### src/rtl/buffer_mux_pkg.sv
// Shared defaults and the round-robin grant search for buffer_arb_mux.
package buffer_mux_pkg;

  localparam int DEF_DATA_WIDTH = 40;
  localparam int DEF_NUM_CH     = 4;
  localparam int DEF_FIFO_DEPTH = 4;
  localparam int MAX_CH         = 16;

  // First requesting channel searching upward from last+1 (wrapping); -1 if none.
  function automatic int rr_next_grant(input logic [MAX_CH-1:0] nonempty,
                                       input int last,
                                       input int num_ch);
    int idx;
    int grant;
    grant = -1;
    for (int off = 1; off <= MAX_CH; off++) begin
      idx = last + off;
      if (idx >= num_ch) begin
        idx = idx - num_ch;
      end else begin
        idx = idx;
      end
      if ((off <= num_ch) && (grant < 0) && nonempty[idx[3:0]]) begin
        grant = idx;
      end else begin
        grant = grant;
      end
    end
    return grant;
  endfunction

endpackage

### src/rtl/buffer_fifo.sv
// Per-channel FIFO: wrap-around pointers plus a separate occupancy count.
module buffer_fifo #(
  parameter int DATA_WIDTH = 40,
  parameter int DEPTH      = 4
) (
  input  logic                  clk,
  input  logic                  rst_n,
  input  logic                  push,
  input  logic                  pop,
  input  logic [DATA_WIDTH-1:0] wdata,
  output logic [DATA_WIDTH-1:0] rdata,
  output logic                  full,
  output logic                  empty
);

  localparam int PTR_W = $clog2(DEPTH);
  localparam int CNT_W = $clog2(DEPTH + 1);

  logic [PTR_W-1:0]      wr_ptr_q, wr_ptr_d, rd_ptr_q, rd_ptr_d;
  logic [CNT_W-1:0]      count_q, count_d;
  logic [DATA_WIDTH-1:0] mem_q [DEPTH];
  logic [DATA_WIDTH-1:0] mem_d [DEPTH];
  logic                  push_ok_s, pop_ok_s;

  assign full  = (count_q == CNT_W'(DEPTH));
  assign empty = (count_q == {CNT_W{1'b0}});
  assign rdata = mem_q[rd_ptr_q];

  // Requests are gated by full/empty so the FIFO can never over- or underflow.
  always_comb begin
    push_ok_s = push && !full;
    pop_ok_s  = pop && !empty;
    wr_ptr_d  = push_ok_s ? wr_ptr_q + PTR_W'(1) : wr_ptr_q;
    rd_ptr_d  = pop_ok_s ? rd_ptr_q + PTR_W'(1) : rd_ptr_q;
    mem_d     = mem_q;
    if (push_ok_s) begin
      mem_d[wr_ptr_q] = wdata;
    end else begin
      mem_d = mem_q;
    end
    case ({push_ok_s, pop_ok_s})
      2'b10:   count_d = count_q + CNT_W'(1);
      2'b01:   count_d = count_q - CNT_W'(1);
      default: count_d = count_q;
    endcase
  end

  always_ff @(posedge clk or negedge rst_n) begin
    if (!rst_n) begin
      wr_ptr_q <= '0;
      rd_ptr_q <= '0;
      count_q  <= '0;
      for (int i = 0; i < DEPTH; i++) begin
        mem_q[i] <= '0;
      end
    end else begin
      wr_ptr_q <= wr_ptr_d;
      rd_ptr_q <= rd_ptr_d;
      count_q  <= count_d;
      mem_q    <= mem_d;
    end
  end

endmodule

### src/rtl/buffer_arb_mux.sv
// Buffered N:1 mux with fixed-select or round-robin arbitration and a registered output.
// Round-robin support is compiled in only when BUFFER_ARB_MUX_RR_EN is defined.
module buffer_arb_mux
  import buffer_mux_pkg::*;
#(
  parameter int DATA_WIDTH = DEF_DATA_WIDTH,
  parameter int NUM_CH     = DEF_NUM_CH,
  parameter int FIFO_DEPTH = DEF_FIFO_DEPTH,
  localparam int SEL_W     = $clog2(NUM_CH)
) (
  input  logic                         clk,
  input  logic                         rst_n,
  input  logic [NUM_CH-1:0]            in_valid,
  output logic [NUM_CH-1:0]            in_ready,
  input  logic [NUM_CH*DATA_WIDTH-1:0] in_data,
  input  logic [SEL_W-1:0]             selector,
  input  logic                         rr_mode,
  output logic                         out_valid,
  input  logic                         out_ready,
  output logic [DATA_WIDTH-1:0]        out_data,
  output logic [SEL_W-1:0]             out_ch
);

  logic [NUM_CH-1:0]     full_s, empty_s, pop_s;
  logic [DATA_WIDTH-1:0] rdata_s [NUM_CH];
  logic [SEL_W-1:0]      grant_s;
  logic                  grant_ok_s, fix_ok_s, load_s;
  logic                  out_valid_q, out_valid_d;
  logic [DATA_WIDTH-1:0] out_data_q, out_data_d;
  logic [SEL_W-1:0]      out_ch_q, out_ch_d;

  for (genvar c = 0; c < NUM_CH; c++) begin : g_fifo
    buffer_fifo #(
      .DATA_WIDTH (DATA_WIDTH),
      .DEPTH      (FIFO_DEPTH)
    ) u_fifo (
      .clk   (clk),
      .rst_n (rst_n),
      .push  (in_valid[c]),
      .pop   (pop_s[c]),
      .wdata (in_data[c*DATA_WIDTH +: DATA_WIDTH]),
      .rdata (rdata_s[c]),
      .full  (full_s[c]),
      .empty (empty_s[c])
    );
  end

  assign in_ready  = ~full_s;
  assign out_valid = out_valid_q;
  assign out_data  = out_data_q;
  assign out_ch    = out_ch_q;

  // Out-of-range selectors never grant.
  always_comb begin
    fix_ok_s = 1'b0;
    if (int'(selector) < NUM_CH) begin
      fix_ok_s = !empty_s[selector];
    end else begin
      fix_ok_s = 1'b0;
    end
  end

`ifdef BUFFER_ARB_MUX_RR_EN
  logic [SEL_W-1:0]  last_grant_q, last_grant_d;
  logic [MAX_CH-1:0] nonempty_s;
  int                rr_pick_s;

  always_comb begin
    grant_s    = selector;
    grant_ok_s = fix_ok_s;
    nonempty_s = '0;
    nonempty_s[NUM_CH-1:0] = ~empty_s;
    rr_pick_s  = rr_next_grant(nonempty_s, int'(last_grant_q), NUM_CH);
    if (rr_mode) begin
      if (rr_pick_s >= 0) begin
        grant_s    = SEL_W'(rr_pick_s);
        grant_ok_s = 1'b1;
      end else begin
        grant_s    = '0;
        grant_ok_s = 1'b0;
      end
    end else begin
      grant_s    = selector;
      grant_ok_s = fix_ok_s;
    end
    last_grant_d = load_s ? grant_s : last_grant_q;
  end

  // Reset value makes channel 0 the first round-robin winner.
  always_ff @(posedge clk or negedge rst_n) begin
    if (!rst_n) begin
      last_grant_q <= SEL_W'(NUM_CH - 1);
    end else begin
      last_grant_q <= last_grant_d;
    end
  end
`else
  logic unused_rr_mode_s;
  assign unused_rr_mode_s = rr_mode;

  always_comb begin
    grant_s    = selector;
    grant_ok_s = fix_ok_s;
  end
`endif

  // A load pops the granted FIFO on the same edge; a stalled output holds everything.
  always_comb begin
    load_s      = (!out_valid_q || out_ready) && grant_ok_s;
    pop_s       = '0;
    out_valid_d = out_valid_q;
    out_data_d  = out_data_q;
    out_ch_d    = out_ch_q;
    if (load_s) begin
      pop_s[grant_s] = 1'b1;
      out_valid_d    = 1'b1;
      out_data_d     = rdata_s[grant_s];
      out_ch_d       = grant_s;
    end else if (out_ready) begin
      out_valid_d = 1'b0;
    end else begin
      out_valid_d = out_valid_q;
    end
  end

  always_ff @(posedge clk or negedge rst_n) begin
    if (!rst_n) begin
      out_valid_q <= 1'b0;
      out_data_q  <= '0;
      out_ch_q    <= '0;
    end else begin
      out_valid_q <= out_valid_d;
      out_data_q  <= out_data_d;
      out_ch_q    <= out_ch_d;
    end
  end

endmodule

### config.mk
export PLATFORM = ihp-sg13g2
export DESIGN_NAME = buffer_arb_mux
export DESIGN_NICKNAME = d
export VERILOG_FILES = /design/src/rtl/buffer_mux_pkg.sv /design/src/rtl/buffer_fifo.sv /design/src/rtl/buffer_arb_mux.sv
export SDC_FILE = /design/constraint.sdc
export NUM_CORES = 1
export LEC_CHECK = 0
export BUFFER_PORTS_ARGS = -buffer_cell sg13g2_buf_2
export CAP_MARGIN = 20
export CORE_ASPECT_RATIO = 0.5
export CORE_UTILIZATION = 54
export DETAILED_ROUTE_END_ITERATION = 12
export PLACE_DENSITY_LB_ADDON = 0.08
export SLEW_MARGIN = 20
export SYNTH_ARGS = -nofsm -noshare
export SYNTH_HDL_FRONTEND = slang
export SYNTH_SLANG_ARGS = --single-unit
### constraint.sdc
create_clock -name clk -period 1.1 [get_ports clk]
set_clock_uncertainty 0.1 [all_clocks]
set_input_delay 0.165 -clock clk [delete_from_list [all_inputs] [get_ports clk]]
set_output_delay 0.165 -clock clk [all_outputs]
set_load 0.02 [all_outputs]
# Yosys cells after proc, flatten, opt, wreduce, memory -nomap -nowiden

Index checks and enable logic that the tools add are counted.

Multiplexer cells: 38
Eq/ne operators: 12
Add/subtract/negate cells: 16
Magnitude comparators: 15
Bitwise gates (word level): 10
Reduce and logical (&&, ||, !) cells: 34

Operators by type and width:

| kind                                                                         | number |
|---|---|
| 160-bit bitwise mux                                                          | 4 |
| 40-bit 2-to-1 mux                                                            | 14 |
| 40-bit binary-select mux with 2-bit select                                   | 5 |
| 40-bit demux with 2-bit select                                               | 4 |
| 3-bit greater-or-equal comparator, second input constant                     | 9 |
| 2-bit NOT with 3-bit output                                                  | 9 |
| 3-bit one-hot mux with 2 select lines                                        | 4 |
| 2-bit by 1-bit adder with 2-bit output, second input constant                | 8 |
| 1-bit logical AND                                                            | 14 |
| 3-bit by 1-bit adder with 3-bit output, second input constant                | 4 |
| 3-bit equality test, second input constant                                   | 4 |
| 3-bit logical NOT                                                            | 4 |
| 3-bit by 1-bit less-than comparator with 1-bit output, second input constant | 4 |
| 3-bit by 1-bit subtractor with 3-bit output, second input constant           | 4 |
| 1-bit logical NOT                                                            | 10 |
| 2-bit nonzero test                                                           | 5 |
| 2-bit by 1-bit equality test with 1-bit output, second input constant        | 4 |
| 2-bit equality test, second input constant                                   | 4 |
| 1-bit 2-to-1 mux                                                             | 4 |
| 4-bit 2-to-1 mux                                                             | 1 |
| 4-bit NOT                                                                    | 1 |
| 2-bit by 3-bit less-than comparator with 1-bit output, second input constant | 1 |
| 1-bit binary-select mux with 2-bit select                                    | 1 |
| 1-bit demux with 2-bit select                                                | 1 |
| 2 further kinds                                                              | 2 |

Register bits after elaboration: 711
Logic and storage cells: 156
Input port bits: 170

# Logic depth before layout (Yosys ltp)

Gate-level depths: netlist of run 1.

Depth in word-level cells: 9
Depth in mapped cells: 8
Gate-level depth less buffers: 5

# Hierarchy

Synthesis of run 1 repeated with hierarchy kept, for this count alone.

Cells, all modules: 1,918
Area, all modules: 59,407.1 um2

By module, submodules not included:

| module                              | times used | area an instance (um2) | sequential area each (um2) | cells an instance |
|---|---|---|---|---|
| buffer_fifo at g_fifo[0].u_fifo ... | 3          | 13,520.9               | 8,181.1                    | 439 |
| buffer_fifo at g_fifo[3].u_fifo     | 1          | 13,961.8               | 8,181.1                    | 441 |
| buffer_arb_mux                      | 1          | 4,882.6                | 2,106.5                    | 160 |

# Least setup slack after synthesis of run 1

No wires, ideal clock.

Path kind: reg-to-reg
Start point: reg g_fifo[3].u_fifo.count_q[0]
End point: reg g_fifo[3].u_fifo.mem_q[100] in the netlist's numbering
Period minus slack after synthesis: 1,188 ps
Path buffers: 3
Setup time: 122 ps
Cell stages (with the launch flop): 9
Setup slack: -88 ps
Arrival: 967 ps
Required time: 878 ps
Cells stage by stage: dfrbpq_1 -> buf_16 -> nor2_2 -> a21oi_2 -> nand2_2 -> nor2_1 -> buf_8 -> buf_16 -> mux2_1

Longest elaborated chain between the ends: 3

RTL lines:

| item                     | RTL line          | text |
|---|---|---|
| start: declaration       | buffer_fifo.sv:20 | `logic [CNT_W-1:0] count_q, count_d;` |
| start signal: assignment | buffer_fifo.sv:59 | `count_q <= count_d;` |
| 3-bit equality test      | buffer_fifo.sv:25 | `assign full = (count_q == CNT_W'(DEPTH));` |
| 1-bit logical NOT        | buffer_fifo.sv:31 | `push_ok_s = push && !full;` |
| 1-bit logical AND        | buffer_fifo.sv:31 |  |
| end signal: assignment   | buffer_fifo.sv:60 | `mem_q <= mem_d;` |
| end: declaration         | buffer_fifo.sv:21 | `logic [DATA_WIDTH-1:0] mem_q [DEPTH];` |

No other way between the ends.
A chain may end at the register's enable or synchronous reset.

# Final worst setup path of run 1

Start point: reg g_fifo[3].u_fifo.rd_ptr_q[1]
End point: reg out_data_q[14] (netlist: out_data[14])

Longest elaborated chain between the ends: 7

RTL lines:

| item                                                 | RTL line              | text |
|---|---|---|
| start: declaration                                   | buffer_fifo.sv:19     | `logic [PTR_W-1:0] wr_ptr_q, wr_ptr_d, rd_ptr_q, rd_ptr_d;` |
| start signal: assignment                             | buffer_fifo.sv:58     | `rd_ptr_q <= rd_ptr_d;` |
| 2-bit NOT with 3-bit output (not written as such)    | buffer_fifo.sv:27     | `assign rdata = mem_q[rd_ptr_q];` |
| 40-bit binary-select mux with 2-bit select           | buffer_fifo.sv:27     |  |
| 40-bit 2-to-1 mux (not written as such) (2 in a row) | buffer_fifo.sv:27     |  |
| 40-bit binary-select mux with 2-bit select           | buffer_arb_mux.sv:117 | `out_data_d = rdata_s[grant_s];` |
| 40-bit 2-to-1 mux (not written as such) (2 in a row) | buffer_arb_mux.sv:117 |  |
| end signal: assignment                               | buffer_arb_mux.sv:133 | `out_data_q <= out_data_d;` |
| end: declaration                                     | buffer_arb_mux.sv:29  | `logic [DATA_WIDTH-1:0] out_data_q, out_data_d;` |

No other way between the ends. The select of a mux whose other input is x is not followed.

==> results of run 1 <==
cell usage after synthesis, types with 2 or more instances:
library cell	instances
buf_2	41
a21o_1	80
nor3_1	7
nor2b_1	2
buf_16	22
nand2_1	132
nand3_1	46
xor2_1	9
a21oi_2	6
buf_1	23
dfrbpq_1	711
xnor2_1	15
and4_1	4
nand3b_1	4
o21ai_1	3
a221oi_1	3
and2_1	5
inv_1	11
nor2_2	8
nor2_1	9
mux2_1	803
a22oi_1	81
nor4_1	4
nand2b_1	4
buf_8	65
or2_2	2
nor3_2	5
a21oi_1	14
nand2_2	4
buf_4	40
mux4_1	80
metal layers:
metal / wire length, µm / up-vias
Metal4: 1151 / 4
Metal2: 60680 / 9698
Metal1: - / 10735
Metal5: 51 / -
Metal3: 58240 / 170
layout make-up:
type	instances	area (µm²)	share of cell area, %
clock buffer	113	5126	6.418
clock inverter	1	5.443	0.006815
inverter	13	83.46	0.1045
multi-input combinational	1335	22520	28.19
sequential	711	34860	43.65
timing repair buffer	1004	17270	21.63
power breakdown:
| part | internal, mW | switching, mW |
|---|---|---|
| combinational | 26.0 | 13.6 |
| clock | 14.9 | 7.79 |
| sequential | 53.0 | 4.82 |
| total | 93.9 | 26.2 |
worst min-delay path by stage:
stage | startpoint | cells after the start | end
after global routing | in_valid[3] | 5 | g_fifo[3].u_fifo.count_q[1]
after floorplan | rst_n | 0 | g_fifo[0].u_fifo.count_q[1]
after CTS | in_valid[1] | 5 | g_fifo[1].u_fifo.wr_ptr_q[0]
after global placement | out_ch[1] | 2 | out_ch[1]
final | in_valid[3] | 5 | g_fifo[3].u_fifo.wr_ptr_q[0]
after detailed placement | out_ch[1] | 2 | out_ch[1]
cell families (layout without fill, tap and decap cells):
kind of cell	after synthesis	count (layout)	share of synthesized area [%]
mux	884	884	29.02
buf+inv	204	1131	6.135
compound gates	187	187	3.587
flops	711	711	57.31
xor+xnor	24	24	0.5732
simple gates	240	240	3.371
what timing repair did:
action / 4_1_cts / 5_1_grt
pin swaps: 72 / 44
gates resized for setup: 224 / 164
endpoints found under the hold margin: 641 / 0
hold buffers: 160 / 0
setup buffers: 54 / 42
endpoints found under the setup margin: 688 / 701
state kept, by name (all words and copies together) (netlist names):
register / flops
g_fifo.u_fifo.count_q: 12
g_fifo.u_fifo.mem_q: 640
g_fifo.u_fifo.rd_ptr_q: 8
g_fifo.u_fifo.wr_ptr_q: 8
out_ch: 2
out_data: 40
out_valid: 1
critical path: cells and delay by family (launching register included):
family | cells | cell delay [ns]
buffers and inverters | 2 | 0.20
AO/OA/AOI/OAI | 2 | 0.43
multiplexers | 1 | 0.16
AND/OR/NAND/NOR | 1 | 0.07
flip-flops | 1 | 0.20
==> results.cfg, run 1 <==
[clock_tree]
cts_root_buf = buf_16
cts_tree = done
numCtsBuffers = 106
clk_pin_slew_worst_paths_ns = 0.03
clk_latency_ns = 0.34
clock-sinks = 711
cts_buffer_depth = 3
htreeDepth = 4

[setup_path]
ff2ff_setup_slack_ns = -0.20
critPathLaunch = g_fifo[3].u_fifo.rd_ptr_q[1]
required_ns = 1.21
critPathLaunchType = flop
cp_slowest_cell = a22oi_1
crit_chain = buf_8 > buf_8 > mux2_1 > a22oi_1 > a21o_1 > nand3_1
worst-setup-path-type = flop to flop
cp_max_fo = 6
crit_top_cell = buf_8
worstReg2RegStart = g_fifo[3].u_fifo.rd_ptr_q[1]
crit_end = out_data[14]
reg2reg_to = out_data[14]
cp.arrival_ns = 1.41
setup.worst_path.end_class = flop
rr_worst_depth = 6
slowest_delay_ns = 0.22

[timing]
setup_violations = 695
fin_setup_tns_ns = -79.92
min_period_over_period_pct = 117.8
min_period_ns = 1.296
rsz0062_at_grt = yes
fmax_mhz = 771.8
slew_headroom_pct = 90.17
slew_viol_final = 0
drv_fanout = 1
hold_viol = 0
layout_setup_ws_ns = -0.1957
max_slew.worst_pin.slew_ns = 0.2465
holdWs_ns = 0.08235

[global_routing]
grtUsagemetal3_pct = 19.62
grt_pass1_wl_um = 176900
grt_pass1_vias = 23490
grt-busiest-layer = Metal2
grtUsagemetal2_pct = 24.34
grt_overflow_total = 0
antenna_found_initial = 0
grtUsagemetal4_pct = 0.06688
grt_max_degree = 17
grt_usage_pct = 10.92

[die]
die_x_um = 509.4
chipHeight_um = 272.2
start_util_pct = 54.74
ios = 217
core.rowCount = 62
dieArea_um2 = 138700
coreArea_um2 = 111000
n_tap_cell = 0

[logic_synthesis]
yosysTopAreaCell = dfrbpq_1
synthFlopType = dfrbpq_1
ys_warn_count = 1
netlist_instances = 2250
synth_area_per_cell_um2 = 27.01
yosysUniqueCellTypes = 38
syn_area_um2 = 60780
synth.area.top_cells = dfrbpq_1, mux2_1, mux4_1, buf_8, a21o_1
synth_fp_nets = 2420
synth-seq-area-share_pct = 57.31
ys_ff_latch = 711
synth_top_cell_area_share_pct = 57.31

[detailed_routing]
drc_errors = 0
ant_nets = 0
drt-initial-drc-count = 790
vias = 20607
viasPerCell = 6.486
wl_per_cell_um = 37.81
dr.pass1.iters = 6
routed_wl_um = 120100

[min_path]
hold_path_class = input pin to flop

[pwr]
power_density_nw_per_um2 = 1503
finalPower_mw = 120.0
power_leakage_nw = 2869
peakVddDrop_uv = 42070

[cells_and_area]
post-route-util_pct = 71.93
syn_to_final_growth_pct = 31.41
fin_cells = 3177
final_common_cell = mux2_1
layout-drive-gt1-share_pct = 28.55
num-fill-cells = 4152
final_nets = 3341
mostFrequentLayoutCells = mux2_1, dfrbpq_1, buf_2, buf_16, buf_8
final_cell_area_um2 = 79870
n_antenna_cell = 0

[job]
drv_cap = 0

[place]
placed_area_um2 = 67380
pre_cts_slack_ns = -0.4008
place_hpwl_um = 88530
place_inst = 2824
io_buffers = 215
gp_congestion = 0.4761

[status]
status = finished with violations
violations = max-fanout violations, negative setup slack
No activity file was read; power rests on OpenSTA's default activity.
==> inputs of run 2 (changes only) <==
--- a/config.mk
+++ b/config.mk
@@ -5,9 +5,10 @@
 export SDC_FILE = /design/constraint.sdc
 export NUM_CORES = 1
 export LEC_CHECK = 0
-export BUFFER_PORTS_ARGS = -buffer_cell sg13g2_buf_2
+export BUFFER_PORTS_ARGS = -buffer_cell sg13g2_buf_1
 export CAP_MARGIN = 20
 export CORE_ASPECT_RATIO = 0.5
+export CORE_MARGIN = 24
 export CORE_UTILIZATION = 54
 export DETAILED_ROUTE_END_ITERATION = 12
 export PLACE_DENSITY_LB_ADDON = 0.08
==> run 2 against run 1 <==
  * The run still ends with max-fanout violations, negative setup slack unresolved
  * Clock power is essentially flat
  * Sequential cell count is the same
  * Global-route usage shrank 0.42 points
  * Combinational power grew 2%
  * Die area is 7.4% higher
  * Cell count increased by 0.60%
  * Via count is 0.61% higher
  * Clock-buffer cell count unchanged
  * Critical endpoint is now out_data[38]
  * Largest cell class unchanged
  * Highest routed layer unchanged
==> results.cfg, run 2 (synthesized netlist as in run 1, its figures left out) <==
[status]
status = finished with violations
violations = max-fanout violations, negative setup slack

[place]
pre_cts_slack_ns = -0.5868
gp_congestion = 0.4791
place_hpwl_um = 91500
placed_area_um2 = 67530
io_buffers = 215
place_inst = 2838

[setup_path]
worstReg2RegStart = g_fifo[3].u_fifo.rd_ptr_q[1]
cp_slowest_cell = dfrbpq_2
worst-setup-path-type = flop to flop
critPathBufInv = 3
crit_family = buffers and inverters
rr_worst_depth = 7
cp_max_fo = 8
reg2reg_to = out_data[38]
crit_chain = buf_8 > buf_16 > mux2_1 > a22oi_1 > buf_8 > a21o_1 > nand3_1
setup.worst_path.end_class = flop
critPathLaunchType = flop
slowest_delay_ns = 0.22
ff2ff_setup_slack_ns = -0.22
required_ns = 1.20
cp.arrival_ns = 1.42
crit_top_cell = buf_8

[cells_and_area]
mostFrequentLayoutCells = mux2_1, dfrbpq_1, buf_1, buf_16, buf_8
post-route-util_pct = 71.89
fin_cells = 3196
syn_to_final_growth_pct = 31.46
final_cell_area_um2 = 79900
final_common_cell = mux2_1
largest_reg_flops = 640
num-fill-cells = 4186
n_antenna_cell = 0
layout-drive-gt1-share_pct = 20.65
regMostFlops = g_fifo.u_fifo.mem_q
final_nets = 3360

[detailed_routing]
routed_wl_um = 123500
dr.pass1.iters = 4
drt-initial-drc-count = 803
ant_nets = 0
wl_per_cell_um = 38.65
vias = 20733
viasPerCell = 6.487
drc_errors = 0

[timing]
rsz0062_at_grt = yes
layout_setup_ws_ns = -0.2177
max_slew.worst_pin.slew_ns = 0.3210
min_period_ns = 1.318
slew_headroom_pct = 87.20
min_period_over_period_pct = 119.8
setup_violations = 694
drv_fanout = 1
hold_viol = 0
fmax_mhz = 758.9
slew_viol_final = 0

[global_routing]
antenna_found_initial = 0
grt_max_degree = 17
grt_pass1_vias = 23554
grt_pass1_wl_um = 181900
grt_overflow_total = 0
grt_usage_pct = 10.50

[die]
ios = 217
chipHeight_um = 285.2
start_util_pct = 54.68
die_x_um = 522.4
coreArea_um2 = 111100
n_tap_cell = 0
dieArea_um2 = 149000
core.rowCount = 62

[pwr]
power_density_nw_per_um2 = 1511
p_clk_share_pct = 18.8
p_sw_share_pct = 22.17
seq_power_share_pct = 47.8
power_frac_comb_pct = 33.4
p_switching_mw = 26.77
peakVddDrop_uv = 22150
finalPower_mw = 120.7
power_leakage_nw = 2865
p_int_mw = 93.95

[clock_tree]
htreeDepth = 4
clk_pin_slew_worst_paths_ns = 0.02
clock-sinks = 711
cts_tree = done
clk_latency_ns = 0.34
cts_root_buf = buf_16
cts_buffer_depth = 3
numCtsBuffers = 106

[min_path]
hp-start = in_valid[3]
min_to = g_fifo[3].u_fifo.wr_ptr_q[0]
hold_path_class = input pin to flop
holdPathStages = 5

[job]
drv_cap = 0
==> run 2: cell count changes in the layout (fill, tap and decap cells not counted), sizes merged <==
cell / before / now
buf: 957 / 976
==> run 2: final cells by class <==
type                            instances  area (µm²)  area share, %
Sequential cell                       711       34850          43.62
Multi-Input combinational cell       1335       22400          28.03
Timing Repair Buffer                 1023       17430          21.82
Clock buffer                          113        5126          6.415
Inverter                               13       83.46         0.1045
Clock inverter                          1       5.443       0.006813
==> run 2: worst max path at each step <==
stage	start	to	slack [ns]	cells after the start
2_1_floorplan	g_fifo[2].u_fifo.count_q[0]	g_fifo[2].u_fifo.mem_q[100]	-0.05	8
3_3_place_gp	selector[1]	out_data[38]	-0.44	9
3_5_place_dp	selector[1]	out_data[8]	-0.59	10
4_1_cts	g_fifo[3].u_fifo.rd_ptr_q[1]	out_data[6]	-0.23	7
5_1_grt	g_fifo[3].u_fifo.rd_ptr_q[1]	out_data[38]	-0.31	7
6_report	g_fifo[3].u_fifo.rd_ptr_q[1]	out_data[38]	-0.22	7
==> run 2: through the flow <==
stage / setup TNS [ns] / hold slack [ns]
CTS: -81.72 / -0.002103
global placement: -116.79 / 0.1726
global route: -132.41 / 0.002648
floorplan: -10.41 / 0.1620
detailed placement: -160.82 / 0.1783
finish: -86.13 / 0.07570
==> run 2: repair_timing <==
item,4_1_cts,5_1_grt
hold buffers,160,0
gates cloned,0,0
hold endpoints to repair,641,0
pin swaps,98,55
setup buffers,71,37
gates resized for setup,249,102
endpoints found under the setup margin,670,707
==> run 2: worst min-delay path, cell delays in order <==
cell	delay, ns
buf_1	0.06
inv_1	0.05
a21oi_2	0.07
buf_1	0.08
xor2_1	0.05
==> run 2: per-layer routing <==
layer | GRT usage (%) | wire, µm
Metal5 | 0.09501 | 294
Metal3 | 18.65 | 59670
Metal2 | 23.67 | 62490
Metal4 | 0.01125 | 1084
==> run 2: power by group through the flow <==
stage | logic (mW) | registers, mW | clock network (mW)
finish | 40.3 | 57.7 | 22.7
global route | 42.8 | 58.6 | 23.7
CTS | 39.2 | 57.6 | 22.7
detailed placement | 35.0 | 57.8 | 0
global placement | 34.8 | 57.6 | 0
floorplan | 24.8 | 56.3 | 0
==> inputs of run 3 (changes only) <==
--- a/config.mk
+++ b/config.mk
@@ -5,10 +5,10 @@
 export SDC_FILE = /design/constraint.sdc
 export NUM_CORES = 1
 export LEC_CHECK = 0
+export ABC_AREA = 1
 export BUFFER_PORTS_ARGS = -buffer_cell sg13g2_buf_1
 export CAP_MARGIN = 20
 export CORE_ASPECT_RATIO = 0.5
-export CORE_MARGIN = 24
 export CORE_UTILIZATION = 54
 export DETAILED_ROUTE_END_ITERATION = 12
 export PLACE_DENSITY_LB_ADDON = 0.08
==> run 3 against run 2 <==
  * The run still ends with max-fanout violations, negative setup slack unresolved
  * Largest cell class unchanged
  * Worst hold slack got worse by 0.011 ns
  * Critical path depth up 1
  * Utilization is 5.1 points higher
  * Cell count up 54%
  * Routed wire length is 27% higher
  * Register-to-register slack worse by 0.18 ns
  * Synthesized cell count increased by 65%
==> results.cfg, run 3 <==
[cells_and_area]
final_common_cell = o21ai_1
mostFrequentLayoutCells = o21ai_1, dfrbpq_1, nand2_1, buf_1, inv_1
regMostFlops = g_fifo.u_fifo.mem_q
syn_to_final_growth_pct = 40.54
n_antenna_cell = 0
layout-drive-gt1-share_pct = 21.11
final_nets = 5080
final_cell_area_um2 = 85510
num-fill-cells = 4279
largest_reg_flops = 640

[place]
placed_area_um2 = 70420
io_buffers = 215
pre_cts_slack_ns = -0.7353
place_hpwl_um = 113700
gp_congestion = 0.5093

[clock_tree]
numCtsBuffers = 106
cts_root_buf = buf_16
clock-sinks = 711
cts_tree = done
clk_pin_slew_worst_paths_ns = 0.03
clk_latency_ns = 0.34
htreeDepth = 4
cts_buffer_depth = 3

[job]
drv_cap = 0

[timing]
layout_setup_ws_ns = -0.3959
rsz0062_at_grt = yes
min_period_ns = 1.496
max_slew.worst_pin.slew_ns = 0.4283
setup_violations = 703
hold_viol = 0
slew_viol_final = 0
slew_headroom_pct = 82.92
drv_fanout = 1
fmax_mhz = 668.5
min_period_over_period_pct = 136.0

[detailed_routing]
vias = 30553
drc_errors = 0
routed_wl_um = 156500
wl_metal3_um = 73540
metal2_length_um = 76910
wl_per_cell_um = 31.83
viasPerCell = 6.215
dr.pass1.iters = 5
drt-initial-drc-count = 2125
metal4_length_um = 5650
ant_nets = 0

[setup_path]
worst-setup-path-type = flop to flop
cp_max_fo = 7
cp.arrival_ns = 1.60
slowest_delay_ns = 0.40
setup.worst_path.end_class = flop
worstReg2RegStart = g_fifo[2].u_fifo.rd_ptr_q[0]
crit_chain = buf_2 > nor2_2 > buf_8 > a22oi_1 > nand4_1 > nand2_1 > nor2b_1 > a22oi_1
cp_slowest_cell = nand4_1
critPathLaunchType = flop
crit_top_cell = a22oi_1
required_ns = 1.20
crit_family = simple AND/OR/NAND/NOR gates
critPathLaunch = g_fifo[2].u_fifo.rd_ptr_q[0]
critPathBufInv = 2

[global_routing]
grt_usage_pct = 14.12
antenna_found_initial = 0
grt_max_degree = 17
grt_overflow_total = 0
grt_pass1_wl_um = 229900
grt_pass1_vias = 30961

[logic_synthesis]
ys_ff_latch = 711
syn_area_um2 = 60850
netlist_instances = 3718
yosysMostFrequentCell = o21ai_1
ys_warn_count = 1
synth-seq-area-share_pct = 57.25
yosysTopAreaCell = dfrbpq_1
synth.area.top_cells = dfrbpq_1, o21ai_1, nand2_1, inv_1, nand2b_1
synth_top_cell_area_share_pct = 57.25
synth_area_per_cell_um2 = 16.37
synth_common_cells = o21ai_1, nand2_1, dfrbpq_1, inv_1, nand2b_1
yosysUniqueCellTypes = 30
synthFlopType = dfrbpq_1
synth_fp_nets = 3888

[die]
dieArea_um2 = 138800
ios = 217
core.rowCount = 62
chipHeight_um = 272.4
die_x_um = 509.7
start_util_pct = 54.75
n_tap_cell = 0
coreArea_um2 = 111100

[status]
status = finished with violations
violations = max-fanout violations, negative setup slack

[min_path]
hp-start = in_data[20]
hold_path_class = input pin to flop

[pwr]
power_leakage_nw = 2511
power_density_nw_per_um2 = 1405
peakVddDrop_uv = 33020
[run 3: stage by stage]
step / TNS, ns / power [mW] / std cells / hold WS (ns) / utilization (%)
floorplan: -16.22 / 72.74 / 3718 / 0.1620 / -
global placement: -118.06 / 86.39 / 4518 / 0.1737 / 63.32
detailed placement: -136.88 / 87.25 / 4525 / 0.1766 / 63.36
CTS: -84.26 / 116.9 / 4895 / 0.0007569 / 75.60
global route: -145.46 / 124.7 / 4916 / 0.01235 / 76.94
finish: -95.89 / 120.2 / 4916 / 0.06483 / 76.94
[run 3: tightest hold or removal path, cell delays in order]
cell,delay (ns)
buf_1,0.10
inv_1,0.12
o21ai_1,0.08
[run 3: what timing repair did]
| item | CTS | global route |
|---|---|---|
| gates resized for setup | 515 | 160 |
| endpoints found under the hold margin | 622 | 0 |
| pin swaps | 100 | 79 |
| setup buffers | 113 | 33 |
| hold buffers | 159 | 0 |
| setup endpoints to repair | 707 | 711 |
[run 3: final timing paths]
kind | endpoint | slack (ns) | cells past startpoint
worst max-delay path | out_data[0] | -0.40 | 8
worst min-delay path | g_fifo[0].u_fifo.mem_q[100] | 0.06 | 3
worst max register to register | out_data[0] | -0.40 | 8
worst min register to register | g_fifo[0].u_fifo.mem_q[34] | 0.18 | 2
max in group asynchronous | g_fifo[2].u_fifo.mem_q[102] | 0.24 | 5
min in group asynchronous | g_fifo[1].u_fifo.mem_q[116] | 0.15 | 2
[run 3: metal layers]
layer   vias up  part of all wire, %  track usage, %
Metal4       23                  3.6          0.2217
Metal3      890                   47           24.45
Metal5        -                 0.25               0
Metal1    15132                    -               -
Metal2    14508                   49           32.50
[run 3: cell type report]
| class | instances | area (µm²) | share of cell area, % |
|---|---|---|---|
| Sequential cell | 711 | 34860 | 40.76 |
| Clock inverter | 1 | 5.443 | 0.006365 |
| Clock buffer | 113 | 5126 | 5.994 |
| Multi-Input combinational cell | 2334 | 20930 | 24.47 |
| Inverter | 411 | 2344 | 2.741 |
| Timing Repair Buffer | 1346 | 22250 | 26.02 |
[run 3: logic make-up after synthesis]
logic type | count (synthesis) | share of synthesized area, %
DFF | 711 | 57.25
and+or+nand+nor | 1300 | 17.32
muxes | 6 | 0.1789
AOI/OAI and AO/OA | 1010 | 15.20
buffers and inverters | 673 | 9.623
xor gates and xnor gates | 18 | 0.4294
[run 3: where the power goes]
group          internal, mW  switching [mW]
Sequential             51.5            4.62
Combinational          21.5            19.6
Clock                  14.9            8.02
